The PDK used here is ASAP7 with modified .lib files: the timing, capacitance and power values were changed, while the .lef, .gds and wire RC files are unchanged. All results below are for the modified .lib, and differ from what the original PDK gives.

===== config.mk =====
export PLATFORM = asap7
export DESIGN_NAME = eth_frame_tx_flat
export DESIGN_NICKNAME = d
export VERILOG_FILES = /design/src/rtl/eth_pkg.sv /design/src/rtl/eth_frame_tx_if.sv /design/src/rtl/byte_fifo.sv /design/src/rtl/eth_frame_tx.sv /design/src/flat_wrapper.sv
export SDC_FILE = /design/constraint.sdc
export NUM_CORES = 1
export LEC_CHECK = 0
export ABC_AREA = 1
export ABC_CLOCK_PERIOD_IN_PS = 575
export BUFFER_PORTS_ARGS = -buffer_cell BUFx2_ASAP7_75t_R
export CAP_MARGIN = 20
export CORE_AREA = 0.5 0.5 33.3 33.5
export CORNER = TC
export DETAILED_ROUTE_END_ITERATION = 8
export DIE_AREA = 0 0 33.8 34
export HOLD_SLACK_MARGIN = 5.0
export MAX_ROUTING_LAYER = M5
export PLACE_DENSITY_LB_ADDON = 0.25
export SYNTH_ARGS = -nofsm -noshare
export SYNTH_HDL_FRONTEND = slang
export SYNTH_SLANG_ARGS = --single-unit
export TC_NLDM_LIB_FILES = /design/modified/asap7sc7p5t_AO_RVT_TT_nldm_211120.lib /design/modified/asap7sc7p5t_INVBUF_RVT_TT_nldm_220122.lib /design/modified/asap7sc7p5t_OA_RVT_TT_nldm_211120.lib /design/modified/asap7sc7p5t_SIMPLE_RVT_TT_nldm_211120.lib /design/modified/asap7sc7p5t_SEQ_RVT_TT_nldm_220123.lib

===== constraint.sdc =====
# times in ps, capacitances in fF
create_clock -name clk -period 575 [get_ports clk]
set_input_delay 57.5 -clock clk [delete_from_list [all_inputs] [get_ports clk]]
set_output_delay 57.5 -clock clk [all_outputs]
set_load 1 [all_outputs]

===== src/rtl/eth_pkg.sv =====
// Shared Ethernet-style framing constants and types, common to the transmit and receive blocks.
package eth_pkg;
  localparam logic [7:0] PREAMBLE_BYTE = 8'hAA;
  localparam logic [7:0] SFD_BYTE      = 8'hAB;

  localparam int PREAMBLE_LEN = 7;
  localparam int MAC_LEN      = 6;
  localparam int LEN_LEN      = 2;
  localparam int FCS_LEN      = 4;

  typedef logic [47:0] mac_addr_t;

  typedef enum logic [3:0] {
    S_IDLE, S_LOAD, S_WAIT, S_PREAMBLE, S_SFD, S_MACDST,
    S_MACSRC, S_PLLEN, S_PL, S_FCS, S_DONE
  } tx_state_t;

  // MAC addresses go on the wire low byte first.
  function automatic logic [7:0] mac_byte(mac_addr_t mac, logic [2:0] idx);
    return mac[{idx, 3'b000} +: 8];
  endfunction

  function automatic tx_state_t next_field(tx_state_t s);
    case (s)
      S_PREAMBLE: return S_SFD;
      S_SFD:      return S_MACDST;
      S_MACDST:   return S_MACSRC;
      S_MACSRC:   return S_PLLEN;
      S_PLLEN:    return S_PL;
      S_PL:       return S_FCS;
      S_FCS:      return S_DONE;
      default:    return S_IDLE;
    endcase
  endfunction
endpackage


===== src/rtl/eth_frame_tx_if.sv =====
// Request, payload and transmit-side signals of the frame transmitter.
interface eth_frame_tx_if;
  import eth_pkg::*;

  logic        req_valid;
  logic        req_ready;
  logic [15:0] req_len;
  mac_addr_t   req_dst_mac;
  logic        req_err;
  logic [7:0]  pl_data;
  logic        pl_valid;
  logic        pl_ready;
  logic        link_ready;
  logic [7:0]  tx_data;
  logic        tx_start;
  logic        tx_busy;
  logic        tx_done;

  modport master (
    output req_valid, req_len, req_dst_mac, pl_data, pl_valid, link_ready,
    input  req_ready, req_err, pl_ready, tx_data, tx_start, tx_busy, tx_done
  );

  modport slave (
    input  req_valid, req_len, req_dst_mac, pl_data, pl_valid, link_ready,
    output req_ready, req_err, pl_ready, tx_data, tx_start, tx_busy, tx_done
  );
endinterface


===== src/rtl/byte_fifo.sv =====
// Single-clock byte FIFO; combinational read of the head entry, pointers wrap modulo DEPTH.
module byte_fifo #(
  parameter int DEPTH = 64
) (
  input  logic       clk,
  input  logic       rst,
  input  logic       wr_en,
  input  logic [7:0] wr_data,
  input  logic       rd_en,
  output logic [7:0] rd_data,
  output logic       full,
  output logic       empty
);
  localparam int AW = $clog2(DEPTH);

  logic [7:0]  mem [DEPTH];
  logic [AW:0] wr_ptr, rd_ptr;

  // Extra pointer MSB distinguishes full from empty when the indices match.
  assign empty   = (wr_ptr == rd_ptr);
  assign full    = (wr_ptr[AW] != rd_ptr[AW]) && (wr_ptr[AW-1:0] == rd_ptr[AW-1:0]);
  assign rd_data = mem[rd_ptr[AW-1:0]];

  always_ff @(posedge clk) begin
    if (rst) begin
      wr_ptr <= '0;
      rd_ptr <= '0;
    end else begin
      if (wr_en && !full) wr_ptr <= wr_ptr + 1'b1;
      if (rd_en && !empty) rd_ptr <= rd_ptr + 1'b1;
    end
  end

  always_ff @(posedge clk) begin
    if (wr_en && !full) mem[wr_ptr[AW-1:0]] <= wr_data;
  end
endmodule


===== src/rtl/eth_frame_tx.sv =====
// Frame transmitter: buffers a payload, then emits preamble/SFD/MACs/length/payload/LRC gap-free.
module eth_frame_tx
  import eth_pkg::*;
#(
  parameter mac_addr_t SRC_MAC_ADDR = 48'h00_0a_95_9d_68_20,
  parameter int        FIFO_DEPTH   = 64
) (
  input logic           clk,
  input logic           rst,
  eth_frame_tx_if.slave bus
);
  tx_state_t   state, state_nxt;
  logic [15:0] cnt, cnt_nxt, field_len, len;
  mac_addr_t   dst;
  logic [7:0]  lrc, byte_nxt, fifo_rd_data;
  logic        bad_len, accept, pl_ready, wr_en, rd_en, fifo_full, fifo_empty;
  logic [7:0]  tx_data;
  logic        tx_start, tx_busy, tx_done, req_err;

  assign bad_len  = (bus.req_len == 16'd0) || (bus.req_len > 16'(FIFO_DEPTH));
  assign accept   = (state == S_IDLE) && bus.req_valid;
  assign pl_ready = (state == S_LOAD) && !fifo_full;
  assign wr_en    = pl_ready && bus.pl_valid;
  assign rd_en    = (state_nxt == S_PL) && !fifo_empty;

  assign bus.req_ready = (state == S_IDLE);
  assign bus.pl_ready  = pl_ready;
  assign bus.tx_data   = tx_data;
  assign bus.tx_start  = tx_start;
  assign bus.tx_busy   = tx_busy;
  assign bus.tx_done   = tx_done;
  assign bus.req_err   = req_err;

  byte_fifo #(.DEPTH(FIFO_DEPTH)) u_fifo (
    .clk     (clk),
    .rst     (rst),
    .wr_en   (wr_en),
    .wr_data (bus.pl_data),
    .rd_en   (rd_en),
    .rd_data (fifo_rd_data),
    .full    (fifo_full),
    .empty   (fifo_empty)
  );

  always_ff @(posedge clk) begin
    if (rst) begin
      state <= S_IDLE;
      cnt   <= '0;
    end else begin
      state <= state_nxt;
      cnt   <= cnt_nxt;
    end
  end

  always_comb begin
    state_nxt = state;
    cnt_nxt   = cnt;
    field_len = 16'd1;
    unique case (state)
      S_PREAMBLE:         field_len = 16'(PREAMBLE_LEN);
      S_MACDST, S_MACSRC: field_len = 16'(MAC_LEN);
      S_PLLEN:            field_len = 16'(LEN_LEN);
      S_PL:               field_len = len;
      S_FCS:              field_len = 16'(FCS_LEN);
      default:            field_len = 16'd1;
    endcase
    unique case (state)
      S_IDLE: if (accept && !bad_len) begin
        state_nxt = S_LOAD;
        cnt_nxt   = '0;
      end
      S_LOAD: if (wr_en) begin
        cnt_nxt = cnt + 16'd1;
        if (cnt == len - 16'd1) begin
          state_nxt = S_WAIT;
          cnt_nxt   = '0;
        end
      end
      S_WAIT: if (bus.link_ready) begin
        state_nxt = S_PREAMBLE;
        cnt_nxt   = '0;
      end
      S_PREAMBLE, S_SFD, S_MACDST, S_MACSRC, S_PLLEN, S_PL, S_FCS: begin
        cnt_nxt = cnt + 16'd1;
        if (cnt == field_len - 16'd1) begin
          state_nxt = next_field(state);
          cnt_nxt   = '0;
        end
      end
      S_DONE:  state_nxt = S_IDLE;
      default: state_nxt = S_IDLE;
    endcase
  end

  // Byte for the upcoming cycle, chosen from the next state so tx_data can be registered.
  always_comb begin
    byte_nxt = 8'h00;
    unique case (state_nxt)
      S_PREAMBLE: byte_nxt = PREAMBLE_BYTE;
      S_SFD:      byte_nxt = SFD_BYTE;
      S_MACDST:   byte_nxt = mac_byte(dst, cnt_nxt[2:0]);
      S_MACSRC:   byte_nxt = mac_byte(SRC_MAC_ADDR, cnt_nxt[2:0]);
      S_PLLEN:    byte_nxt = cnt_nxt[0] ? len[15:8] : len[7:0];
      S_PL:       byte_nxt = fifo_rd_data;
      S_FCS:      byte_nxt = ~lrc + 8'd1;
      default:    byte_nxt = 8'h00;
    endcase
  end

  always_ff @(posedge clk) begin
    if (rst) begin
      len      <= '0;
      dst      <= '0;
      lrc      <= '0;
      tx_data  <= '0;
      tx_start <= 1'b0;
      tx_busy  <= 1'b0;
      tx_done  <= 1'b0;
      req_err  <= 1'b0;
    end else begin
      req_err <= accept && bad_len;
      if (accept && !bad_len) begin
        len <= bus.req_len;
        dst <= bus.req_dst_mac;
        lrc <= '0;
      end else if (state_nxt inside {S_MACDST, S_MACSRC, S_PLLEN, S_PL}) begin
        lrc <= lrc + byte_nxt;
      end
      tx_data  <= byte_nxt;
      tx_start <= (state_nxt == S_PREAMBLE) && (state != S_PREAMBLE);
      tx_busy  <= state_nxt inside {S_LOAD, S_WAIT, S_PREAMBLE, S_SFD, S_MACDST,
                                    S_MACSRC, S_PLLEN, S_PL, S_FCS};
      tx_done  <= (state_nxt == S_DONE);
    end
  end
endmodule


===== src/flat_wrapper.sv =====
// flat-port wrapper written by rule: the top's interface ports become plain ports
module eth_frame_tx_flat import eth_pkg::*;
#(
  parameter mac_addr_t SRC_MAC_ADDR = 48'h00_0a_95_9d_68_20,
  parameter int        FIFO_DEPTH   = 64
)
  (clk, rst, bus_req_valid, bus_req_len, bus_req_dst_mac, bus_pl_data, bus_pl_valid, bus_link_ready, bus_req_ready, bus_req_err, bus_pl_ready, bus_tx_data, bus_tx_start, bus_tx_busy, bus_tx_done);
  eth_frame_tx_if bus_i ();
  input logic clk;
  input logic rst;
  input wire logic [$bits(bus_i.req_valid)-1:0] bus_req_valid;
  input wire logic [$bits(bus_i.req_len)-1:0] bus_req_len;
  input wire logic [$bits(bus_i.req_dst_mac)-1:0] bus_req_dst_mac;
  input wire logic [$bits(bus_i.pl_data)-1:0] bus_pl_data;
  input wire logic [$bits(bus_i.pl_valid)-1:0] bus_pl_valid;
  input wire logic [$bits(bus_i.link_ready)-1:0] bus_link_ready;
  output wire logic [$bits(bus_i.req_ready)-1:0] bus_req_ready;
  output wire logic [$bits(bus_i.req_err)-1:0] bus_req_err;
  output wire logic [$bits(bus_i.pl_ready)-1:0] bus_pl_ready;
  output wire logic [$bits(bus_i.tx_data)-1:0] bus_tx_data;
  output wire logic [$bits(bus_i.tx_start)-1:0] bus_tx_start;
  output wire logic [$bits(bus_i.tx_busy)-1:0] bus_tx_busy;
  output wire logic [$bits(bus_i.tx_done)-1:0] bus_tx_done;
  assign bus_i.req_valid = bus_req_valid;
  assign bus_i.req_len = bus_req_len;
  assign bus_i.req_dst_mac = bus_req_dst_mac;
  assign bus_i.pl_data = bus_pl_data;
  assign bus_i.pl_valid = bus_pl_valid;
  assign bus_i.link_ready = bus_link_ready;
  assign bus_req_ready = bus_i.req_ready;
  assign bus_req_err = bus_i.req_err;
  assign bus_pl_ready = bus_i.pl_ready;
  assign bus_tx_data = bus_i.tx_data;
  assign bus_tx_start = bus_i.tx_start;
  assign bus_tx_busy = bus_i.tx_busy;
  assign bus_tx_done = bus_i.tx_done;
  eth_frame_tx #(.SRC_MAC_ADDR(SRC_MAC_ADDR), .FIFO_DEPTH(FIFO_DEPTH)) u_core (.clk(clk), .rst(rst), .bus(bus_i));
endmodule

===== asap7_excerpts/config.mk =====
# From asap7/config.mk (excerpt)
# A value set with ?= is a default, which the design's own settings replace.
export DONT_USE_CELLS          = *x1p*_ASAP7* *xp*_ASAP7*
export DONT_USE_CELLS          += SDF* ICG*
export IO_PLACER_H             ?= M4
export IO_PLACER_V             ?= M5
export MIN_ROUTING_LAYER       ?= M2
export MIN_CLK_ROUTING_LAYER   ?= M4
export MAX_ROUTING_LAYER       ?= M7

===== asap7_excerpts/tech.lef =====
# From asap7/lef/asap7_tech_1x_201209.lef (excerpt)
LAYER M2
  TYPE ROUTING ;
  DIRECTION HORIZONTAL ;
  WIDTH 0.018 ;
  PITCH 0.045 0.036 ;
END M2
LAYER M3
  TYPE ROUTING ;
  DIRECTION VERTICAL ;
  PITCH 0.036 ;
  WIDTH 0.018 ;
END M3
LAYER M4
  TYPE ROUTING ;
  DIRECTION HORIZONTAL ;
  PITCH 0.048 ;
  WIDTH 0.024 ;
END M4
LAYER M5
  TYPE ROUTING ;
  DIRECTION VERTICAL ;
  PITCH 0.048 ;
  WIDTH 0.024 ;
END M5
LAYER M6
  TYPE ROUTING ;
  DIRECTION HORIZONTAL ;
  PITCH 0.064 ;
  WIDTH 0.032 ;
END M6
LAYER M7
  TYPE ROUTING ;
  DIRECTION VERTICAL ;
  PITCH 0.064 ;
  WIDTH 0.032 ;
  TYPE ROUTING ;
  DIRECTION VERTICAL ;
END M7
# From asap7/lef/asap7sc7p5t_28_R_1x_220121a.lef (excerpt)
SITE asap7sc7p5t
  CLASS CORE ;
  SIZE 0.054 BY 0.270 ;
END asap7sc7p5t

===== asap7_excerpts/setRC.tcl =====
# From asap7/setRC.tcl (excerpt)
# kohm/um and fF/um, for estimates until the routed wires are extracted.
set_layer_rc -layer M2 -resistance 4.62311E-02 -capacitance 1.84542E-01
set_layer_rc -layer M3 -resistance 3.63251E-02 -capacitance 1.53955E-01
set_layer_rc -layer M4 -resistance 2.03083E-02 -capacitance 1.89434E-01
set_layer_rc -layer M5 -resistance 1.93005E-02 -capacitance 1.71593E-01
set_layer_rc -layer M6 -resistance 1.18619E-02 -capacitance 1.76146E-01
set_layer_rc -layer M7 -resistance 1.25311E-02 -capacitance 1.47030E-01
set_wire_rc -signal -resistance 3.23151E-02 -capacitance 1.73323E-01
set_wire_rc -clock -resistance 5.13971E-02 -capacitance 1.44549E-01

===== asap7_excerpts/modified/cells.lib =====
/* modified .lib (not the original values) */
/* Excerpt of the modified library that the flow read. It holds, for a selection of cell families,
   the type with the most instances after synthesis of run 1. It also covers part of the worst setup
   path after synthesis of run 1. Delay tables are given for some arcs of that path, cut to the rows
   and columns near its slews and loads. Of an arc's conditions, only those that set its delay on
   the path are kept. The other tables are samples, cut to their first index points. All files have
   the units and conditions of the first. Everything else is left out. */
/* /design/modified/asap7sc7p5t_AO_RVT_TT_nldm_211120.lib (modified) */
library (asap7sc7p5t_AO_RVT_TT_nldm_211120) {
  delay_model : table_lookup;
  capacitive_load_unit (1,ff);
  leakage_power_unit : "1pW";
  time_unit : "1ps";
  voltage_unit : "1V";
  input_threshold_pct_fall : 50;
  input_threshold_pct_rise : 50;
  nom_voltage : 0.7;
  output_threshold_pct_fall : 50;
  output_threshold_pct_rise : 50;
  slew_lower_threshold_pct_fall : 10;
  slew_lower_threshold_pct_rise : 10;
  slew_upper_threshold_pct_fall : 90;
  slew_upper_threshold_pct_rise : 90;
  lu_table_template (delay_template_7x7_x1) {
    variable_1 : input_net_transition;
    variable_2 : total_output_net_capacitance;
  }
  power_lut_template (power_template_7x7_x1) {
    variable_1 : input_transition_time;
    variable_2 : total_output_net_capacitance;
  }
  cell (AO21x1_ASAP7_75t_R) {
    area : 0.08748;
    leakage_power () {
      value : 144.386;
    }
    pin (Y) {
      direction : output;
      function : "(A1 * A2) + (B)";
      timing () {
        related_pin : "A1";
        timing_sense : positive_unate;
        timing_type : combinational;
        cell_rise (delay_template_7x7_x1) {
          index_1 ("5, 10");
          index_2 ("0.72, 1.44");
          values ( \
            "15.4822, 18.521", \
            "16.511, 19.5483" \
          );
        }
      }
      internal_power () {
        related_pin : "B";
        when : "(!A1 * !A2)";
        rise_power (power_template_7x7_x1) {
          index_1 ("5, 10");
          index_2 ("0.72, 1.44, 2.88");
          values ( \
            "0.0838898, 0.0872546, 0.0900094", \
            "0.080437, 0.0836117, 0.0864677" \
          );
        }
      }
    }
    pin (A1) {
      direction : input;
      capacitance : 0.617188;
    }
    pin (A2) {
      direction : input;
      capacitance : 0.632722;
    }
    pin (B) {
      direction : input;
      capacitance : 0.633518;
    }
  }
}
/* /design/modified/asap7sc7p5t_INVBUF_RVT_TT_nldm_220122.lib (modified) */
library (asap7sc7p5t_INVBUF_RVT_TT_nldm_211120) {
  lu_table_template (delay_template_7x7_x1) {
    variable_1 : input_net_transition;
    variable_2 : total_output_net_capacitance;
  }
  cell (BUFx2_ASAP7_75t_R) {
    area : 0.0729;
    leakage_power () {
      value : 155.526;
    }
    pin (Y) {
      direction : output;
      function : "A";
    }
    pin (A) {
      direction : input;
      capacitance : 0.566336;
    }
  }
  cell (BUFx6f_ASAP7_75t_R) {
    area : 0.1458;
    pin (Y) {
      direction : output;
      function : "A";
      timing () {
        related_pin : "A";
        timing_sense : positive_unate;
        timing_type : combinational;
        cell_fall (delay_template_7x7_x1) {
          index_1 ("5, 10");
          index_2 ("2.88, 5.76, 11.52");
          values ( \
            "16.6486, 19.0095, 22.9573", \
            "18.5701, 20.933, 24.8888" \
          );
        }
      }
    }
    pin (A) {
      direction : input;
      capacitance : 1.27504;
    }
  }
  cell (INVx1_ASAP7_75t_R) {
    area : 0.04374;
    leakage_power () {
      value : 47.5777;
    }
    pin (Y) {
      direction : output;
      function : "!A";
      timing () {
        related_pin : "A";
        timing_sense : negative_unate;
        timing_type : combinational;
        cell_fall (delay_template_7x7_x1) {
          index_1 ("10, 20, 40, 80");
          index_2 ("0.72, 1.44, 2.88");
          values ( \
            "5.93903, 7.82289, 11.4243", \
            "7.7817, 10.2982, 14.1693", \
            "10.2171, 13.7234, 18.9291", \
            "13.3653, 18.2628, 25.5614" \
          );
        }
      }
    }
    pin (A) {
      direction : input;
      capacitance : 0.471145;
    }
  }
}
/* /design/modified/asap7sc7p5t_OA_RVT_TT_nldm_211120.lib (modified) */
library (asap7sc7p5t_OA_RVT_TT_nldm_211120) {
  lu_table_template (delay_template_7x7_x1) {
    variable_1 : input_net_transition;
    variable_2 : total_output_net_capacitance;
  }
  cell (OA21x2_ASAP7_75t_R) {
    area : 0.10206;
    leakage_power () {
      value : 131.588;
    }
    pin (Y) {
      direction : output;
      function : "(A1 * B) + (A2 * B)";
    }
    pin (A1) {
      direction : input;
      capacitance : 0.560231;
    }
    pin (A2) {
      direction : input;
      capacitance : 0.59074;
    }
    pin (B) {
      direction : input;
      capacitance : 0.578381;
    }
  }
  cell (OAI21x1_ASAP7_75t_R) {
    area : 0.11664;
    pin (Y) {
      direction : output;
      function : "(!A1 * !A2) + (!B)";
      timing () {
        related_pin : "A1";
        timing_sense : negative_unate;
        timing_type : combinational;
        cell_rise (delay_template_7x7_x1) {
          index_1 ("5, 10, 20");
          index_2 ("1.44, 2.88");
          values ( \
            "7.77703, 11.1139", \
            "8.68893, 12.0469", \
            "10.6336, 14.0032" \
          );
        }
      }
    }
    pin (A1) {
      direction : input;
      capacitance : 1.12352;
    }
    pin (A2) {
      direction : input;
      capacitance : 0.962022;
    }
    pin (B) {
      direction : input;
      capacitance : 1.2632;
    }
  }
}
/* /design/modified/asap7sc7p5t_SIMPLE_RVT_TT_nldm_211120.lib (modified) */
library (asap7sc7p5t_SIMPLE_RVT_TT_nldm_211120) {
  lu_table_template (delay_template_7x7_x1) {
    variable_1 : input_net_transition;
    variable_2 : total_output_net_capacitance;
  }
  power_lut_template (power_template_7x7_x1) {
    variable_1 : input_transition_time;
    variable_2 : total_output_net_capacitance;
  }
  cell (AND2x4_ASAP7_75t_R) {
    area : 0.1458;
    pin (Y) {
      direction : output;
      function : "(A * B)";
      timing () {
        related_pin : "B";
        timing_sense : positive_unate;
        timing_type : combinational;
        cell_fall (delay_template_7x7_x1) {
          index_1 ("20, 40");
          index_2 ("2.88, 5.76");
          values ( \
            "15.8022, 17.8515", \
            "20.0402, 22.132" \
          );
        }
      }
    }
    pin (A) {
      direction : input;
      capacitance : 0.828484;
    }
    pin (B) {
      direction : input;
      capacitance : 0.798998;
    }
  }
  cell (AND3x1_ASAP7_75t_R) {
    area : 0.08748;
    leakage_power () {
      value : 71.5396;
    }
    pin (Y) {
      direction : output;
      function : "(A * B * C)";
    }
    pin (A) {
      direction : input;
      capacitance : 0.477702;
    }
    pin (B) {
      direction : input;
      capacitance : 0.447942;
    }
    pin (C) {
      direction : input;
      capacitance : 0.447355;
    }
  }
  cell (FAx1_ASAP7_75t_R) {
    area : 0.20412;
    leakage_power () {
      value : 190.97;
    }
    pin (CON) {
      direction : output;
      function : "(!A * !B) + (!A * !CI) + (!B * !CI)";
      timing () {
        related_pin : "B";
        timing_sense : negative_unate;
        timing_type : combinational;
        when : "(!A * CI)";
        cell_rise (delay_template_7x7_x1) {
          index_1 ("10, 20");
          index_2 ("0.72, 1.44");
          values ( \
            "21.812, 27.5858", \
            "24.9195, 30.7476" \
          );
        }
      }
    }
    pin (SN) {
      direction : output;
      function : "(A * B * !CI) + (A * !B * CI) + (!A * B * CI) + (!A * !B * !CI)";
    }
    pin (A) {
      direction : input;
      capacitance : 1.55292;
    }
    pin (B) {
      direction : input;
      capacitance : 1.6972;
    }
    pin (CI) {
      direction : input;
      capacitance : 1.27029;
    }
  }
  cell (NAND2x1_ASAP7_75t_R) {
    area : 0.08748;
    leakage_power () {
      value : 62.0401;
    }
    pin (Y) {
      direction : output;
      function : "(!A) + (!B)";
      internal_power () {
        related_pin : "B";
        rise_power (power_template_7x7_x1) {
          index_1 ("5, 10");
          index_2 ("0.72, 1.44, 2.88");
          values ( \
            "0.222979, 0.231849, 0.239033", \
            "0.214207, 0.221157, 0.229195" \
          );
        }
      }
    }
    pin (A) {
      direction : input;
      capacitance : 0.861459;
    }
    pin (B) {
      direction : input;
      capacitance : 0.861588;
    }
  }
  cell (NAND2x2_ASAP7_75t_R) {
    area : 0.1458;
    pin (Y) {
      direction : output;
      function : "(!A) + (!B)";
      timing () {
        related_pin : "B";
        timing_sense : negative_unate;
        timing_type : combinational;
        cell_fall (delay_template_7x7_x1) {
          index_1 ("10, 20, 40");
          index_2 ("2.88, 5.76");
          values ( \
            "8.16598, 11.452", \
            "10.3542, 13.9473", \
            "13.3117, 18.2036" \
          );
        }
      }
    }
    pin (A) {
      direction : input;
      capacitance : 1.67218;
    }
    pin (B) {
      direction : input;
      capacitance : 1.77438;
    }
  }
  cell (NOR2x1_ASAP7_75t_R) {
    area : 0.08748;
    leakage_power () {
      value : 82.0628;
    }
    pin (Y) {
      direction : output;
      function : "(!A * !B)";
    }
    pin (A) {
      direction : input;
      capacitance : 0.89121;
    }
    pin (B) {
      direction : input;
      capacitance : 0.90529;
    }
  }
  cell (NOR2x2_ASAP7_75t_R) {
    area : 0.1458;
    pin (Y) {
      direction : output;
      function : "(!A * !B)";
      timing () {
        related_pin : "A";
        timing_sense : negative_unate;
        timing_type : combinational;
        cell_rise (delay_template_7x7_x1) {
          index_1 ("10, 20, 40");
          index_2 ("2.88, 5.76, 11.52");
          values ( \
            "14.5333, 20.5345, 32.3829", \
            "17.3867, 23.4334, 35.3284", \
            "21.4024, 28.5554, 40.9202" \
          );
        }
      }
    }
    pin (A) {
      direction : input;
      capacitance : 1.7184;
    }
    pin (B) {
      direction : input;
      capacitance : 1.82524;
    }
  }
  cell (OR3x1_ASAP7_75t_R) {
    area : 0.08748;
    leakage_power () {
      value : 79.0292;
    }
    pin (Y) {
      direction : output;
      function : "(A) + (B) + (C)";
      timing () {
        related_pin : "A";
        timing_sense : positive_unate;
        timing_type : combinational;
        cell_rise (delay_template_7x7_x1) {
          index_1 ("5, 10, 20");
          index_2 ("0.72, 1.44");
          values ( \
            "9.31329, 11.4555", \
            "10.4863, 12.6244", \
            "12.4988, 14.6421" \
          );
        }
      }
    }
    pin (A) {
      direction : input;
      capacitance : 0.496868;
    }
    pin (B) {
      direction : input;
      capacitance : 0.464572;
    }
    pin (C) {
      direction : input;
      capacitance : 0.464812;
    }
  }
  cell (XNOR2x1_ASAP7_75t_R) {
    area : 0.17496;
    pin (Y) {
      direction : output;
      function : "(A * B) + (!A * !B)";
      timing () {
        related_pin : "B";
        timing_sense : positive_unate;
        timing_type : combinational;
        when : "A";
        cell_rise (delay_template_7x7_x1) {
          index_1 ("10, 20");
          index_2 ("0.72, 1.44");
          values ( \
            "21.1263, 23.2667", \
            "23.5137, 25.6032" \
          );
        }
      }
    }
    pin (A) {
      direction : input;
      capacitance : 1.44358;
    }
    pin (B) {
      direction : input;
      capacitance : 1.44053;
    }
  }
  cell (XOR2x2_ASAP7_75t_R) {
    area : 0.16038;
    leakage_power () {
      value : 167.506;
    }
    pin (Y) {
      direction : output;
      function : "(A * !B) + (!A * B)";
    }
    pin (A) {
      direction : input;
      capacitance : 0.874795;
    }
    pin (B) {
      direction : input;
      capacitance : 0.923429;
    }
  }
}
/* /design/modified/asap7sc7p5t_SEQ_RVT_TT_nldm_220123.lib (modified) */
library (asap7sc7p5t_SEQ_RVT_TT_nldm_220123) {
  lu_table_template (delay_template_7x7) {
    variable_1 : input_net_transition;
    variable_2 : total_output_net_capacitance;
  }
  power_lut_template (passive_power_template_7x1) {
    variable_1 : input_transition_time;
  }
  cell (DFFHQNx1_ASAP7_75t_R) {
    area : 0.2916;
    leakage_power () {
      value : 195.276;
    }
    pin (QN) {
      direction : output;
      function : "IQN";
      timing () {
        related_pin : "CLK";
        timing_sense : non_unate;
        timing_type : rising_edge;
        cell_fall (delay_template_7x7) {
          index_1 ("5, 10");
          index_2 ("2.88, 5.76");
          values ( \
            "49.5137, 59.9518", \
            "50.9738, 61.4122" \
          );
        }
      }
    }
    pin (CLK) {
      direction : input;
      capacitance : 0.460494;
      internal_power () {
        when : "(!D * !QN)";
        fall_power (passive_power_template_7x1) {
          index_1 ("5, 10");
          values ( \
            "0.355779, 0.353651" \
          );
        }
      }
    }
    pin (D) {
      direction : input;
      capacitance : 0.542057;
    }
    ff (IQN,IQNN) {
      clocked_on : "CLK";
      next_state : "!D";
    }
  }
}

(results with the modified .lib)
Word level (Yosys, flattened, before mapping)
Memories as Yosys holds them, arrays and structs flattened. A register that Yosys moved wholly into a read port is not among the register bits.
Cells that the tools add are included.
- multiplexer cells: 20
- bitwise gates (word level): 1
- $lt $le $gt $ge: 1
- add/subtract/negate cells: 7
- equal/unequal tests: 28
- reductions and logical operators: 23
- shift-type cells: 2
- operators with widths (kind ; count):
    $mux 16 ; 5
    $pmux 16 s5 ; 1
    $pmux 16 s4 ; 1
    $pmux 8 s7 ; 1
    $shiftx 48x7->8 ; 1
    $shiftx 48x7->8 const A ; 1
    $eq 16x16->1 ; 2
    $eq 4x3->1 const B ; 8
    $sub 16x1->16 const B ; 2
    $pmux 4 s7 ; 1
    $eq 4x4->1 const B ; 5
    $mux 4 ; 5
    $add 16x1->16 const B ; 1
    $eq 4x2->1 const B ; 4
    $gt 16x7->1 const B ; 1
    $logic_not 16->1 ; 1
    $pmux 4 s4 ; 1
    $add 7x1->7 const B ; 2
    $mux 6 ; 2
    $logic_and 1x1->1 ; 10
    $reduce_bool 9->1 ; 1
    $add 8x1->8 const B ; 1
    $add 8x8->8 ; 1
    $eq 4x1->1 const B ; 2
    other kinds (16) ; 22
- word-level logic and storage cells: 96
- RAM bits: 512
- memories kept: 1
- output and inout bits: 14
- bits in registers: 118
- bits of input ports: 77
- memory list (name ; depth ; bits a word ; read ports ; clocked after Yosys merged registers in ; write ports ; RTL line ; RTL):
    u_core.u_fifo.mem ; 64 ; 8 ; 1 ; 1 ; 1 ; byte_fifo.sv:16 ; logic [7:0] mem [DEPTH];

Logic depth before layout (Yosys ltp)
Gate-level depths: netlist of run 1.
- depth in word-level cells: 12
- gate-level depth with buffers: 38
- mapped depth without buffers: 37

By module
Synthesis of run 1 repeated with hierarchy kept, for this count alone.
- cell total of the unflattened synthesis: 4659
- area, all modules: 555.498 um^2
- modules (own cells, without submodules) (module ; instances ; sequential area each (um^2) ; cells each ; area an instance (um^2)):
    byte_fifo ; 1 ; 155.131 ; 3480 ; 432.909
    eth_frame_tx ; 1 ; 30.326 ; 1179 ; 122.589

Worst setup path after synthesis of run 1
No wires, ideal clock.
- path type: reg-to-reg
- start point: register u_core.state[1]
- end point: register u_core.lrc[4]
- clock period less this slack: 500.5 ps
- stages on the path, launching flop included: 33
- arrival time: 492.6 ps
- buffers on the path: 3
- slack: 74.5 ps
- cell sequence: DFFHQNx1 AND2x4 BUFx6f OAI22x1 OAI21x1 NOR2x2 AND3x1 BUFx6f NAND2x2 OAI21x1 INVx1 OAI21x1 INVx2 OAI21x1 INVx2 NAND3x2 OAI21x1 OAI21x1 NAND2x2 BUFx6f NAND2x1 OAI21x1 NAND2x1 AND3x1 NAND3x2 FAx1 INVx1 NAND3x1 INVx1 OAI21x1 XNOR2x1 OAI21x1 INVx2
- word-level cells in the longest chain between the ends: 10
- elaborated cells between the ends (all ways): 44
- those cells by class: 2 x add/sub; 17 x eq/ne; 2 x shift; 14 x mux; 9 x reduce/logical
- ends and longest elaborated chain (what ; RTL line ; RTL):
    start, declared ; eth_frame_tx.sv:12 ; tx_state_t state, state_nxt;
    start signal, assigned ; eth_frame_tx.sv:50 ; state <= state_nxt;
    $eq 4x3->1 ; n/a ;
    $reduce_or 2->1 ; eth_frame_tx.sv:59 ; unique case (state)
    $pmux 16 s5 ; eth_frame_tx.sv:59 ;
    $sub 16x1->16 ; eth_frame_tx.sv:85 ; if (cnt == field_len - 16'd1) begin
    $eq 16x16->1 ; eth_frame_tx.sv:85 ;
    $mux 16 or $mux 4 (tied branches) ; eth_frame_tx.sv:85 ;
    $pmux 16 s4 or $pmux 4 s4 (tied branches) ; eth_frame_tx.sv:67 ; unique case (state)
    $shiftx 48x7->8 (tied with other cells) ; eth_pkg.sv:20 ; return mac[{idx, 3'b000} +: 8];
    $pmux 8 s7 (*) ; eth_frame_tx.sv:98 ; unique case (state_nxt)
    named net u_core.byte_nxt[1] ; eth_frame_tx.sv:15 ; logic [7:0] lrc, byte_nxt, fifo_rd_data;
    $add 8x8->8 (*) ; eth_frame_tx.sv:127 ; lrc <= lrc + byte_nxt;
    end signal, assigned ; eth_frame_tx.sv:127 ;
    end, declared ; eth_frame_tx.sv:15 ;
Mark *: on every way through the listed nets, which the timed path passes. The rest lies on a longest branch. The select of a mux whose other input is x is not followed.
A chain may end at the register's enable or synchronous reset.

Worst setup path in the final report of run 1
- start point: register u_core.state[3]
- end point: register u_core.lrc[4]
- word-level cells in the longest chain between the ends: 10
- elaborated cells between the ends (all ways): 44
- those cells by class: 2 x add/sub; 17 x eq/ne; 2 x shift; 14 x mux; 9 x reduce/logical
- ends and longest elaborated chain (what ; RTL line):
    $eq 4x3->1 ; n/a
    $reduce_or 2->1 ; eth_frame_tx.sv:59
    $pmux 16 s5 ; eth_frame_tx.sv:59
    $sub 16x1->16 ; eth_frame_tx.sv:85
    $eq 16x16->1 ; eth_frame_tx.sv:85
    $mux 16 or $mux 4 (tied branches) ; eth_frame_tx.sv:85
    $pmux 16 s4 or $pmux 4 s4 (tied branches) ; eth_frame_tx.sv:67
    $shiftx 48x7->8 (tied with other cells) ; eth_pkg.sv:20
    $pmux 8 s7 ; eth_frame_tx.sv:98
    $add 8x8->8 ; eth_frame_tx.sv:127
Several ways; a longest one is shown, not always the timed one. The select of a mux whose other input is x is not followed.

The excerpt's cells in the synthesized netlist of run 1
- cells by type (library cell ; count ; total area (um^2)):
    AO21x1 ; 678 ; 59.311
    NAND2x1 ; 662 ; 57.912
    DFFHQNx1 ; 636 ; 185.458
    OA21x2 ; 483 ; 49.295
    INVx1 ; 402 ; 17.583
    BUFx2 ; 276 ; 20.120
    AND3x1 ; 243 ; 21.258
    OAI21x1 ; 213 ; 24.844
    NOR2x1 ; 47 ; 4.112
    OR3x1 ; 43 ; 3.762
    XOR2x2 ; 24 ; 3.849
    NAND2x2 ; 7 ; 1.021
    BUFx6f ; 4 ; 0.583
    NOR2x2 ; 4 ; 0.583
    AND2x4 ; 2 ; 0.292
    FAx1 ; 1 ; 0.204
    XNOR2x1 ; 1 ; 0.175
    other types (22) ; 258 ; 30.283
    total ; 3984 ; 480.644

Worst setup path after synthesis of run 1, arc by arc
No wires, ideal clock.
- path type: reg-to-reg
- launch clock arrival: 0.0 ps
- arcs (library cell ; timing arc ; edge in and out ; input slew (ps) ; fanout ; load capacitance (fF) ; arc delay (ps)):
    DFFHQNx1 ; CLK to QN ; rise to fall ; 0.0 ; 7 ; 4.64 ; 54.4
    AND2x4 ; B to Y ; fall to fall ; 38.7 ; 5 ; 5.43 ; 21.6
    BUFx6f ; A to Y ; fall to fall ; 9.8 ; 10 ; 5.10 ; 20.3
    OAI22x1 ; A2 to Y ; fall to rise ; 11.0 ; 1 ; 1.26 ; 8.4
    OAI21x1 ; B to Y ; rise to fall ; 15.8 ; 5 ; 5.02 ; 14.2
    NOR2x2 ; A to Y ; fall to rise ; 22.3 ; 5 ; 3.37 ; 18.9
    AND3x1 ; A to Y ; rise to rise ; 23.3 ; 1 ; 1.27 ; 19.9
    BUFx6f ; A to Y ; rise to rise ; 11.8 ; 5 ; 6.25 ; 20.8
    NAND2x2 ; B to Y ; rise to fall ; 14.2 ; 5 ; 4.97 ; 11.6
    OAI21x1 ; A2 to Y ; fall to rise ; 16.5 ; 3 ; 1.97 ; 10.8
    INVx1 ; A to Y ; rise to fall ; 15.0 ; 1 ; 1.11 ; 8.0
    OAI21x1 ; A1 to Y ; fall to rise ; 8.7 ; 2 ; 1.77 ; 9.2
    [9 not listed] ; n/a ; n/a ; n/a ; n/a ; n/a ; n/a
    OAI21x1 ; B to Y ; rise to fall ; 14.9 ; 1 ; 0.86 ; 6.8
    NAND2x1 ; B to Y ; fall to rise ; 8.2 ; 1 ; 0.45 ; 6.5
    AND3x1 ; B to Y ; rise to rise ; 9.5 ; 2 ; 3.11 ; 23.5
    NAND3x2 ; B to Y ; rise to fall ; 21.9 ; 3 ; 3.52 ; 12.2
    FAx1 ; B to CON ; fall to rise ; 14.5 ; 1 ; 0.47 ; 21.2
    INVx1 ; A to Y ; rise to fall ; 32.7 ; 2 ; 1.68 ; 13.3
    NAND3x1 ; B to Y ; fall to rise ; 14.7 ; 2 ; 1.33 ; 14.2
    INVx1 ; A to Y ; rise to fall ; 19.8 ; 1 ; 0.96 ; 8.6
    OAI21x1 ; A2 to Y ; fall to rise ; 9.0 ; 2 ; 2.55 ; 11.0
    XNOR2x1 ; B to Y ; rise to rise ; 17.4 ; 1 ; 0.96 ; 23.6
    OAI21x1 ; A2 to Y ; rise to fall ; 19.6 ; 1 ; 0.91 ; 6.9
    INVx2 ; A to Y ; fall to rise ; 9.0 ; 1 ; 0.54 ; 4.7
- arrival time: 492.6 ps
- required time: 567.1 ps
- slack: 74.5 ps

(results with the modified .lib)
==> flow_summary_export.csv, run 1 <==
group,metric,value,unit
routing,first_iter_violations,655,
placed_design,dp_slack,25.60,ps
power_and_ir_drop,leakagePower,474.7,nW
setup_path,cp.depth,32,
routing,dr_wl_m3,5181,microns
power_and_ir_drop,p_int,1.153,mW
die,fp.dieH,34,microns
routing,wl_m2,4677,microns
timing,clock_skew,11.08,ps
clock_tree,path_clk_slew,21,ps
clock_tree,h-tree-depth,2,
timing,timing.final.ws_setup,28.93,ps
power_and_ir_drop,seq_power_share,48.8,%
routing,vias,33332,
routing,ant_nets,0,
routing,detail_route.wirelength,10800,microns
routing,routedWlPerCell,2.493,microns
hold_path,holdCritStartpoint,"bus_pl_data[3]",
timing,setup_tns,0,ps
placed_design,gp_congestion,0.6368,
run,cap_viol_max_count,0,
setup_path,rr_endpoint,"u_core.lrc[4]",
clock_tree,numCtsBuffers,36,
clock_tree,numClockSinks,636,
layout,final.fill_count,5575,
die,fp.dieW,33.80,microns
setup_path,reg2reg_depth,32,
clock_tree,cts_tree,"done",
setup_path,cp_top_family,"simple AND/OR/NAND/NOR gates",
timing,post-route-min-period,546.1,ps
timing,whs,11.36,ps
yosys,ys_seq_area_share,38.59,%
hold_path,hold_path_class,"in -> reg",
power_and_ir_drop,irDropWorstVdd,3.234,mV
setup_path,critPathLaunchType,"register",
routing,drc,0,
die,start_util,44.59,%
yosys,ys_warn_count,1,
yosys,syn-instance-count,3984,
clock_tree,cts_root_buf,"BUFx8",
timing,clock.fmax,1831,MHz
power_and_ir_drop,power_switching,515.2,uW
hold_path,whs_path_depth,2,
setup_path,reg2reg_from,"u_core.state[3]",
yosys,synth_area_per_cell,0.1206,sq um
power_and_ir_drop,p_comb_share,4.0,%
clock_tree,post-cts-setup-buffers,0,
global_routing,grt_pass1_wl,16350,microns
die,core-area,0.001078,sq mm
timing,period_share,94.97,%
power_and_ir_drop,total_power,1.669,mW
timing,slew_viol_final,0,
yosys,synth-seq-cells,636,
setup_path,arrival,638,ps
yosys,yosysUniqueCellTypes,39,
timing,relSlewSlack,24.15,%
setup_path,startpoint,"u_core.state[3]",
hold_path,holdPathEnd,"u_core.u_fifo.mem[18][3]",
setup_path,slowest_delay,58,ps
timing,worst_pin_slew,242.7,ps
yosys,synth_fp_nets,4062,
clock_tree,insertion_delay,106,ps
global_routing,grt_overflow_total,0,
die,dieArea,0.001149,sq mm
routing,top_layer,"M5",
setup_path,reg2reg_slack,29,ps
timing,rsz0062_at_grt,"false",
setup_path,critPathKind,"reg -> reg",
layout,final_net_count,4078,
setup_path,crit_top_cell,"OAI21x1",
timing,setup_viol_count_final,0,
yosys,netlist_area,480.6,sq um
placed_design,dp_hpwl,6897,microns
layout,syn_to_final_growth,4.729,%
power_and_ir_drop,power_density,3315,mW/mm^2
placed_design,port_buffers,90,
layout,n_antenna_cell,0,
setup_path,crit_path_top_delay_cell,"DFFHQNx1",
routing,dr.pass1.iters,5,
routing,wl_m4,740,microns
global_routing,grt_pass1_vias,29089,
layout,fin_util,46.70,%
power_and_ir_drop,p_clk_share,47.2,%
setup_path,crit_buf_inv,10,
global_routing,grt.total_usage,14.42,%
setup_path,endpoint_kind,"register",
status,status,"finished clean",
setup_path,worstPathMaxFanout,12,
layout,drive_above_1_share,25.29,%
die,rows,122,
power_and_ir_drop,p_sw_share,30.87,%
setup_path,crit_required,667,ps
timing,hold_violations,0,
die,io_pins,91,
routing,vias_per_cell,7.694,
global_routing,grt_max_degree,98,
clock_tree,cts_max_path_buffers,3,
[routing by layer]
| metal | global-route usage [%] | vias up |
|---|---|---|
| M7 | - | - |
| M6 | - | 0 |
| M5 | 1.623 | 0 |
| M4 | 1.820 | 109 |
| M3 | 22.35 | 1316 |
| M2 | 28.11 | 18728 |
| M1 | - | 13179 |
[what timing repair did]
action | in CTS | in global routing
endpoints found under the setup margin | 0 | 2
hold buffers | 127 | 1
resized for setup | 0 | 3
endpoints found under the hold margin | 57 | 1
[synthesized netlist by cell type, drive strengths merged]
| master | count | area share (%) |
|---|---|---|
| OA211 | 28 | 0.68 |
| XOR2 | 25 | 0.84 |
| NAND3 | 40 | 1.4 |
| AOI21 | 7 | 0.17 |
| OR5 | 1 | 0.024 |
| AO32 | 1 | 0.024 |
| OA22 | 12 | 0.36 |
| OR2 | 7 | 0.13 |
| BUF | 285 | 4.4 |
| OR4 | 5 | 0.11 |
| DFFHQN | 636 | 39 |
| OAI21 | 213 | 5.2 |
| FA | 1 | 0.042 |
| OA31 | 1 | 0.046 |
| XNOR2 | 12 | 0.40 |
| AND5 | 1 | 0.024 |
| AO21 | 678 | 12 |
| OAI22 | 24 | 0.73 |
| NOR2 | 51 | 0.98 |
| OR3 | 44 | 0.80 |
| NAND2 | 669 | 12 |
| OA21 | 483 | 10 |
| AND3 | 243 | 4.4 |
| INV | 417 | 3.8 |
| AND4 | 13 | 0.28 |
| AND2 | 87 | 1.6 |
[worst max path at each step]
stage                    endpoint  slack (ps)
floorplan           u_core.lrc[4]          75
global route        u_core.lrc[4]           5
global placement    u_core.lrc[4]          31
CTS                 u_core.lrc[4]          17
finish              u_core.lrc[4]          29
detailed placement  u_core.lrc[4]          26
[power by group through the flow]
| stage | logic (mW) | registers (mW) | clock network (mW) |
|---|---|---|---|
| after floorplan | 0.0413 | 0.843 | 0 |
| after global routing | 0.0713 | 0.812 | 0.834 |
| after detailed placement | 0.0569 | 0.843 | 0 |
| after global placement | 0.0571 | 0.843 | 0 |
| after CTS | 0.0675 | 0.816 | 0.797 |
| final | 0.0673 | 0.814 | 0.787 |
[kinds of logic (layout without fill, tap and decap cells)]
logic type                 Yosys count  count (layout)  synth area share (%)
xor gates and xnor gates            37              37                 1.241
and+or+nand+nor                   1161            1161                 22.08
AOI/OAI and AO/OA                 1447            1447                 29.78
DFF                                636             636                 38.59
adders and majority gates            1               1               0.04247
buffers and inverters              702             744                 8.278
[cell type report]
cell class	count	area, sq um	area share [%]
timing repair buffer	263	20.88	4.148
inverter	417	18.57	3.690
sequential	636	185.5	36.86
multi-input combinational	2646	255.5	50.77
tap	306	8.923	1.773
clock buffer	37	11.14	2.213
clock inverter	27	2.785	0.5532
[sequential cells by signal (all words and copies together) (netlist names), 4 cells and up, named ones only]
name	count
u_core.bus.tx_data	8
u_core.cnt	16
u_core.dst	48
u_core.len	16
u_core.lrc	8
u_core.state	4
u_core.u_fifo.mem	512
u_core.u_fifo.rd_ptr	7
u_core.u_fifo.wr_ptr	7
[worst register-to-register path, delay by kind of cell, from the launching register on]
| family | cells | stage delay [ps] |
|---|---|---|
| AND/OR/NAND/NOR | 11 | 210 |
| adder cells (fa/ha/maj) | 1 | 19 |
| flip-flops | 1 | 58 |
| XOR/XNOR | 1 | 24 |
| buffers and inverters | 10 | 118 |
| AO/OA/AOI/OAI | 9 | 105 |
[metrics by stage]
stage | area (sq um) | instances
6_report | 503.4 | 4332
5_1_grt | 503.4 | 4332
4_1_cts | 503.1 | 4331
3_5_place_dp | 480.0 | 4140
3_3_place_gp | 480.0 | 4140
2_1_floorplan | 480.6 | 3984
[placed cells by master (no fill, tap or decap), types with 5 or more instances in the layout]
cell,synthesis,routed
AND2x2,85,85
AND3x1,243,243
AND4x1,12,11
AO21x1,678,678
AOI21x1,7,7
BUFx16f,0,32
BUFx2,276,218
BUFx3,4,30
BUFx6f,4,12
BUFx8,0,5
DFFHQNx1,636,633
INVx1,402,401
INVx2,14,22
INVx4,0,10
NAND2x1,662,662
NAND2x2,7,7
NAND3x1,36,35
NAND3x2,4,5
NOR2x1,47,47
OA211x2,28,28
OA21x2,483,483
OA22x2,12,12
OAI21x1,213,213
OAI22x1,24,24
OR2x2,7,7
OR3x1,43,43
OR4x1,5,5
XNOR2x2,11,11
XOR2x2,24,24
Note: power is estimated with default switching activity, not from simulation.
==> run 2, diff against run 1 <==
REMOVE_ABC_BUFFERS = 1   (was default)
(results with the modified .lib)
==> run 2 against run 1 <==
Die area unchanged. Sequential power about the same. Fmax down 0.52%. Power up 0.92%. Clock skew up 2.2 ps. Non-clock buffer count up 11. Cell count up 0.28%. Clock-buffer cell count down 1. Sequential share of layout area down 0.18 points. Highest routed layer unchanged.
==> flow_summary_export.csv, run 2 (synthesized netlist as in run 1, its figures left out) <==
group,metric,value,unit
setup_path,crit_path_top_delay_cell,"DFFHQNx1",
timing,rsz0062_at_grt,"false",
run,cap_viol_max_count,0,
timing,whs,10.28,ps
routing,first_iter_violations,763,
power_and_ir_drop,power_density,3330,mW/mm^2
clock_tree,cts_root_buf,"BUFx8",
hold_path,hold_path_class,"in -> reg",
layout,n_antenna_cell,0,
placed_design,dp_hpwl,7002,microns
routing,vias,33392,
setup_path,worstPathMaxFanout,18,
layout,drive_above_1_share,25.46,%
placed_design,place_inst,4148,
layout,final_net_count,4089,
clock_tree,cts_tree,"done",
die,io_pins,91,
die,fp.dieW,33.80,microns
global_routing,grt.total_usage,14.50,%
setup_path,crit_top_cell,"OAI21x1",
clock_tree,numCtsBuffers,36,
routing,drc,0,
routing,ant_nets,0,
timing,relSlewSlack,24.66,%
global_routing,grt_overflow_total,0,
die,dieArea,0.001149,sq mm
timing,period_share,95.47,%
timing,slew_viol_final,0,
clock_tree,numClockSinks,636,
power_and_ir_drop,total_power,1.684,mW
timing,setup_tns,0,ps
global_routing,grt_pass1_wl,16470,microns
layout,layout_commonest_cell,"AO21x1",
placed_design,port_buffers,90,
layout,syn_to_final_growth,5.230,%
layout,fin_cells,4344,
layout,mostFrequentLayoutCells,"678 x AO21x1, 662 x NAND2x1, 634 x DFFHQNx1",
timing,hold_violations,0,
setup_path,startpoint,"u_core.state[1]",
layout,largest_register_ffs,512,
setup_path,critPathLaunchType,"register",
routing,vias_per_cell,7.687,
placed_design,gp_congestion,0.6243,
timing,post-route-min-period,548.9,ps
timing,worst_pin_slew,241.1,ps
setup_path,reg2reg_depth,34,
setup_path,rr_endpoint,"u_core.lrc[4]",
routing,detail_route.wirelength,10860,microns
power_and_ir_drop,leakagePower,478.0,nW
die,core-area,0.001078,sq mm
die,fp.dieH,34,microns
die,start_util,44.59,%
clock_tree,cts_max_path_buffers,3,
routing,routedWlPerCell,2.500,microns
timing,clock_skew,13.27,ps
setup_path,endpoint_kind,"register",
clock_tree,insertion_delay,110,ps
die,rows,122,
power_and_ir_drop,irDropWorstVdd,3.069,mV
timing,setup_viol_count_final,0,
timing,clock.fmax,1822,MHz
setup_path,critPathKind,"reg -> reg",
global_routing,grt_max_degree,82,
setup_path,reg2reg_from,"u_core.state[1]",
routing,dr.pass1.iters,7,
clock_tree,path_clk_slew,18,ps
layout,fin_util,46.92,%
status,status,"finished clean",
setup_path,arrival,643,ps
clock_tree,h-tree-depth,2,
setup_path,worstSetupEndpoint,"u_core.lrc[4]",
setup_path,reg2reg_slack,26,ps
setup_path,slowest_delay,63,ps
global_routing,grt_pass1_vias,29407,
setup_path,crit_required,669,ps
## run 2: changes by cell type in the layout (fill, tap and decap cells not counted), sizes merged
| cell | before | now |
|---|---|---|
| BUF | 300 | 310 |
| CKINVDC | 3 | 7 |
| INV | 441 | 439 |
## run 2: through the flow
stage	area (sq um)	setup WS (ps)
finish	505.8	26.07
global route	505.8	0.5709
CTS	505.6	17.62
detailed placement	480.9	25.39
global placement	480.9	32.21
floorplan	459.3	-1369
## run 2: worst min-delay path by stage
stage                                   from                  endpoint  slack [ps]  cells past startpoint
detailed placement  u_core.u_fifo.mem[39][1]  u_core.u_fifo.mem[39][1]          40                      1
floorplan           u_core.u_fifo.mem[39][0]  u_core.u_fifo.mem[39][0]          38                      1
global route                  bus_pl_data[5]  u_core.u_fifo.mem[51][5]           5                      3
CTS                             bus_pl_valid   u_core.u_fifo.wr_ptr[1]           5                      4
global placement    u_core.u_fifo.mem[39][0]  u_core.u_fifo.mem[39][0]          40                      1
finish                        bus_pl_data[5]  u_core.u_fifo.mem[51][5]          10                      3
## run 2: per-layer routing
layer / part of all wire (%) / vias up / routed length, microns / global-route usage, %
M1: - / 13203 / - / -
M2: 44 / 18667 / 4763 / 28.86
M3: 48 / 1417 / 5181 / 22.26
M4: 7.1 / 105 / 772 / 1.826
M5: 1.3 / 0 / 143 / 1.234
M6: 0 / 0 / 0 / -
M7: 0 / - / 0 / -
## run 2: layout make-up
type / count / area, sq um
fill: 5523 / 572.1
timing repair buffer: 274 / 22.03
sequential: 636 / 185.5
clock inverter: 29 / 4.374
clock buffer: 36 / 10.82
inverter: 417 / 18.57
multi-input combinational: 2646 / 255.5
tap: 306 / 8.923
## run 2: what timing repair did
item	CTS	global route
hold buffers	131	0
setup buffers	0	0
hold endpoints to repair	93	0
endpoints found under the setup margin	0	2
gates resized for setup	0	2
## run 2: critical path, delay by kind of cell (launching register included)
family	cells	cell delay, ps
compound gates	11	119
xor+xnor	1	24
fa+ha+maj	1	20
buf+inv	12	133
flops	1	63
simple gates	9	166
## run 2: where the power goes
| group | switching, mW | total (mW) | internal (mW) |
|---|---|---|---|
| sequential | 0.00202 | 0.814 | 0.812 |
| combinational | 0.0414 | 0.0683 | 0.0266 |
| clock | 0.486 | 0.801 | 0.316 |
==> run 3, diff against run 2 <==
CORE_AREA = 1.5 1.5 40.7 29.2   (was 0.5 0.5 33.3 33.5)
DIE_AREA = 0 0 42.2 30.7   (was 0 0 33.8 34)
SKIP_CTS_REPAIR_TIMING = 1   (was default)
(results with the modified .lib)
==> run 3 against run 2 <==
Power decreased by 4.2%. Hold slack got worse by 2.2 ps. Clock power decreased by 8.7%. Non-clock buffer count increased by 63. Utilization about the same. Wire length increased by 3.7%. Cell count increased by 0.12%. Register-to-register slack got worse by 3 ps. Sequential share of layout area about the same. Via count increased by 3.9%.
==> flow_summary_export.csv, run 3 (synthesized netlist as in run 1, its figures left out) <==
group,metric,value,unit
setup_path,cp_top_family,"simple AND/OR/NAND/NOR gates",
status,status,"finished clean",
run,cap_viol_max_count,0,
routing,ant_nets,0,
global_routing,grt_pass1_vias,28034,
layout,final_net_count,4147,
setup_path,crit_path_top_delay_cell,"DFFHQNx1",
timing,clock_skew,16.08,ps
routing,routedWlPerCell,2.590,microns
clock_tree,numCtsBuffers,31,
timing,worst_pin_slew,253.9,ps
global_routing,grt_overflow_total,0,
layout,final.fill_count,5502,
routing,vias_per_cell,7.974,
layout,layout_commonest_cell,"AO21x1",
clock_tree,path_clk_slew,20,ps
layout,multi_input_area,255.4,sq um
timing,slew_viol_final,0,
setup_path,crit_top_cell,"NAND2x1",
setup_path,critPathLaunchType,"register",
clock_tree,numClockSinks,636,
die,io_pins,91,
die,fp.dieH,30.70,microns
timing,setup_viol_count_final,0,
clock_tree,h-tree-depth,1,
setup_path,slowest_delay,56,ps
setup_path,worstPathMaxFanout,11,
layout,mostFrequentLayoutCells,"678 x AO21x1, 662 x NAND2x1, 633 x DFFHQNx1",
setup_path,endpoint_kind,"register",
routing,vias,34678,
setup_path,arrival,650,ps
timing,post-route-min-period,552.0,ps
layout,ff_latch_area,185.5,sq um
die,rows,102,
timing,relSlewSlack,20.66,%
global_routing,grt_max_degree,77,
global_routing,grt_pass1_wl,16450,microns
clock_tree,cts_tree,"done",
layout,syn_to_final_growth,5.363,%
die,fp.dieW,42.20,microns
placed_design,gp_congestion,0.6601,
timing,period_share,96.01,%
die,dieArea,0.001296,sq mm
setup_path,critPathKind,"reg -> reg",
power_and_ir_drop,power_density,3186,mW/mm^2
routing,first_iter_violations,640,
setup_path,crit_required,673,ps
setup_path,crit_buf_inv,8,
layout,largest_register_ffs,512,
placed_design,dp_hpwl,7430,microns
placed_design,place_inst,4108,
clock_tree,cts_max_path_buffers,3,
routing,drc,0,
clock_tree,cts_root_buf,"BUFx8",
timing,timing.final.ws_setup,22.95,ps
timing,clock.fmax,1811,MHz
routing,dr.pass1.iters,4,
layout,drive_above_1_share,26.51,%
clock_tree,insertion_delay,121,ps
hold_path,hold_path_class,"in -> reg",
power_and_ir_drop,irDropWorstVdd,2.745,mV
die,core-area,0.001078,sq mm
layout,fin_cells,4349,
placed_design,port_buffers,90,
die,start_util,44.58,%
global_routing,grt.total_usage,12.82,%
placed_design,dp_slack,19.62,ps
timing,hold_violations,0,
layout,n_antenna_cell,0,
routing,detail_route.wirelength,11260,microns
power_and_ir_drop,leakagePower,482.2,nW
[run 3: cell types whose count changed in the layout (fill, tap and decap cells not counted), moves of 2 or more]
cell | previous run | this run
BUFx2 | 221 | 273
BUFx3 | 33 | 46
BUFx6f | 18 | 14
BUFx16f | 31 | 28
BUFx10 | 2 | 4
BUFx8 | 5 | 3
INVx2 | 20 | 22
INVx3 | 7 | 9
INVx4 | 5 | 3
[run 3: worst reg2reg max path, delay by kind of cell, from the launching register on]
kind / cells / stage delay [ps]
buffers and inverters: 8 / 94
AND/OR/NAND/NOR: 13 / 259
XOR/XNOR: 1 / 25
flip-flops: 1 / 56
adder cells (fa/ha/maj): 1 / 20
AO/OA/AOI/OAI: 7 / 83
[run 3: cell type report]
| cell class | instances | share of cell area, % |
|---|---|---|
| clock buffers | 31 | 1.877 |
| inverters | 417 | 3.671 |
| clock inverters | 26 | 0.6161 |
| flip-flops and latches | 636 | 36.64 |
| repair buffers | 337 | 5.289 |
| multi-input cells | 2646 | 50.44 |
| well taps | 256 | 1.474 |
[run 3: per-layer routing]
metal  global-route usage (%)  routed length (microns)  vias up
M4                      1.829                     1069      148
M6                          -                        0        0
M5                     0.9927                      222        0
M2                      28.81                     5329    19373
M7                          -                        0        -
M3                      16.65                     4641     1842
M1                          -                        -    13315
[run 3: power breakdown]
| part | switching [mW] | internal [mW] | total [mW] | leakage [nW] |
|---|---|---|---|---|
| clock | 0.458 | 0.273 | 0.731 | 19.3 |
| sequential | 0.00208 | 0.809 | 0.811 | 115 |
| combinational | 0.0422 | 0.0290 | 0.0715 | 347 |
[run 3: final timing paths]
kind | startpoint | to | slack [ps] | cells after the start
worst min-delay path | bus_pl_valid | u_core.u_fifo.wr_ptr[0] | 8 | 5
worst min register to register | u_core.u_fifo.mem[48][2] | u_core.u_fifo.mem[48][2] | 40 | 1
worst max-delay path | u_core.state[3] | u_core.lrc[4] | 23 | 30
worst max register to register | u_core.state[3] | u_core.lrc[4] | 23 | 30
[run 3: through the flow]
| step | hold WS [ps] | setup TNS [ps] | instance area (sq um) | power (mW) | utilization (%) |
|---|---|---|---|---|---|
| after floorplan | 38.41 | -20975 | 459.3 | 0.8646 | - |
| after global placement | 39.60 | 0 | 480.3 | 0.9006 | 44.55 |
| after detailed placement | 39.69 | 0 | 480.3 | 0.9005 | 44.55 |
| after CTS | -55.65 | 0 | 492.9 | 1.606 | 45.72 |
| after global routing | 5.236 | -0.3644 | 506.4 | 1.659 | 46.97 |
| final | 8.066 | 0 | 506.4 | 1.613 | 46.97 |
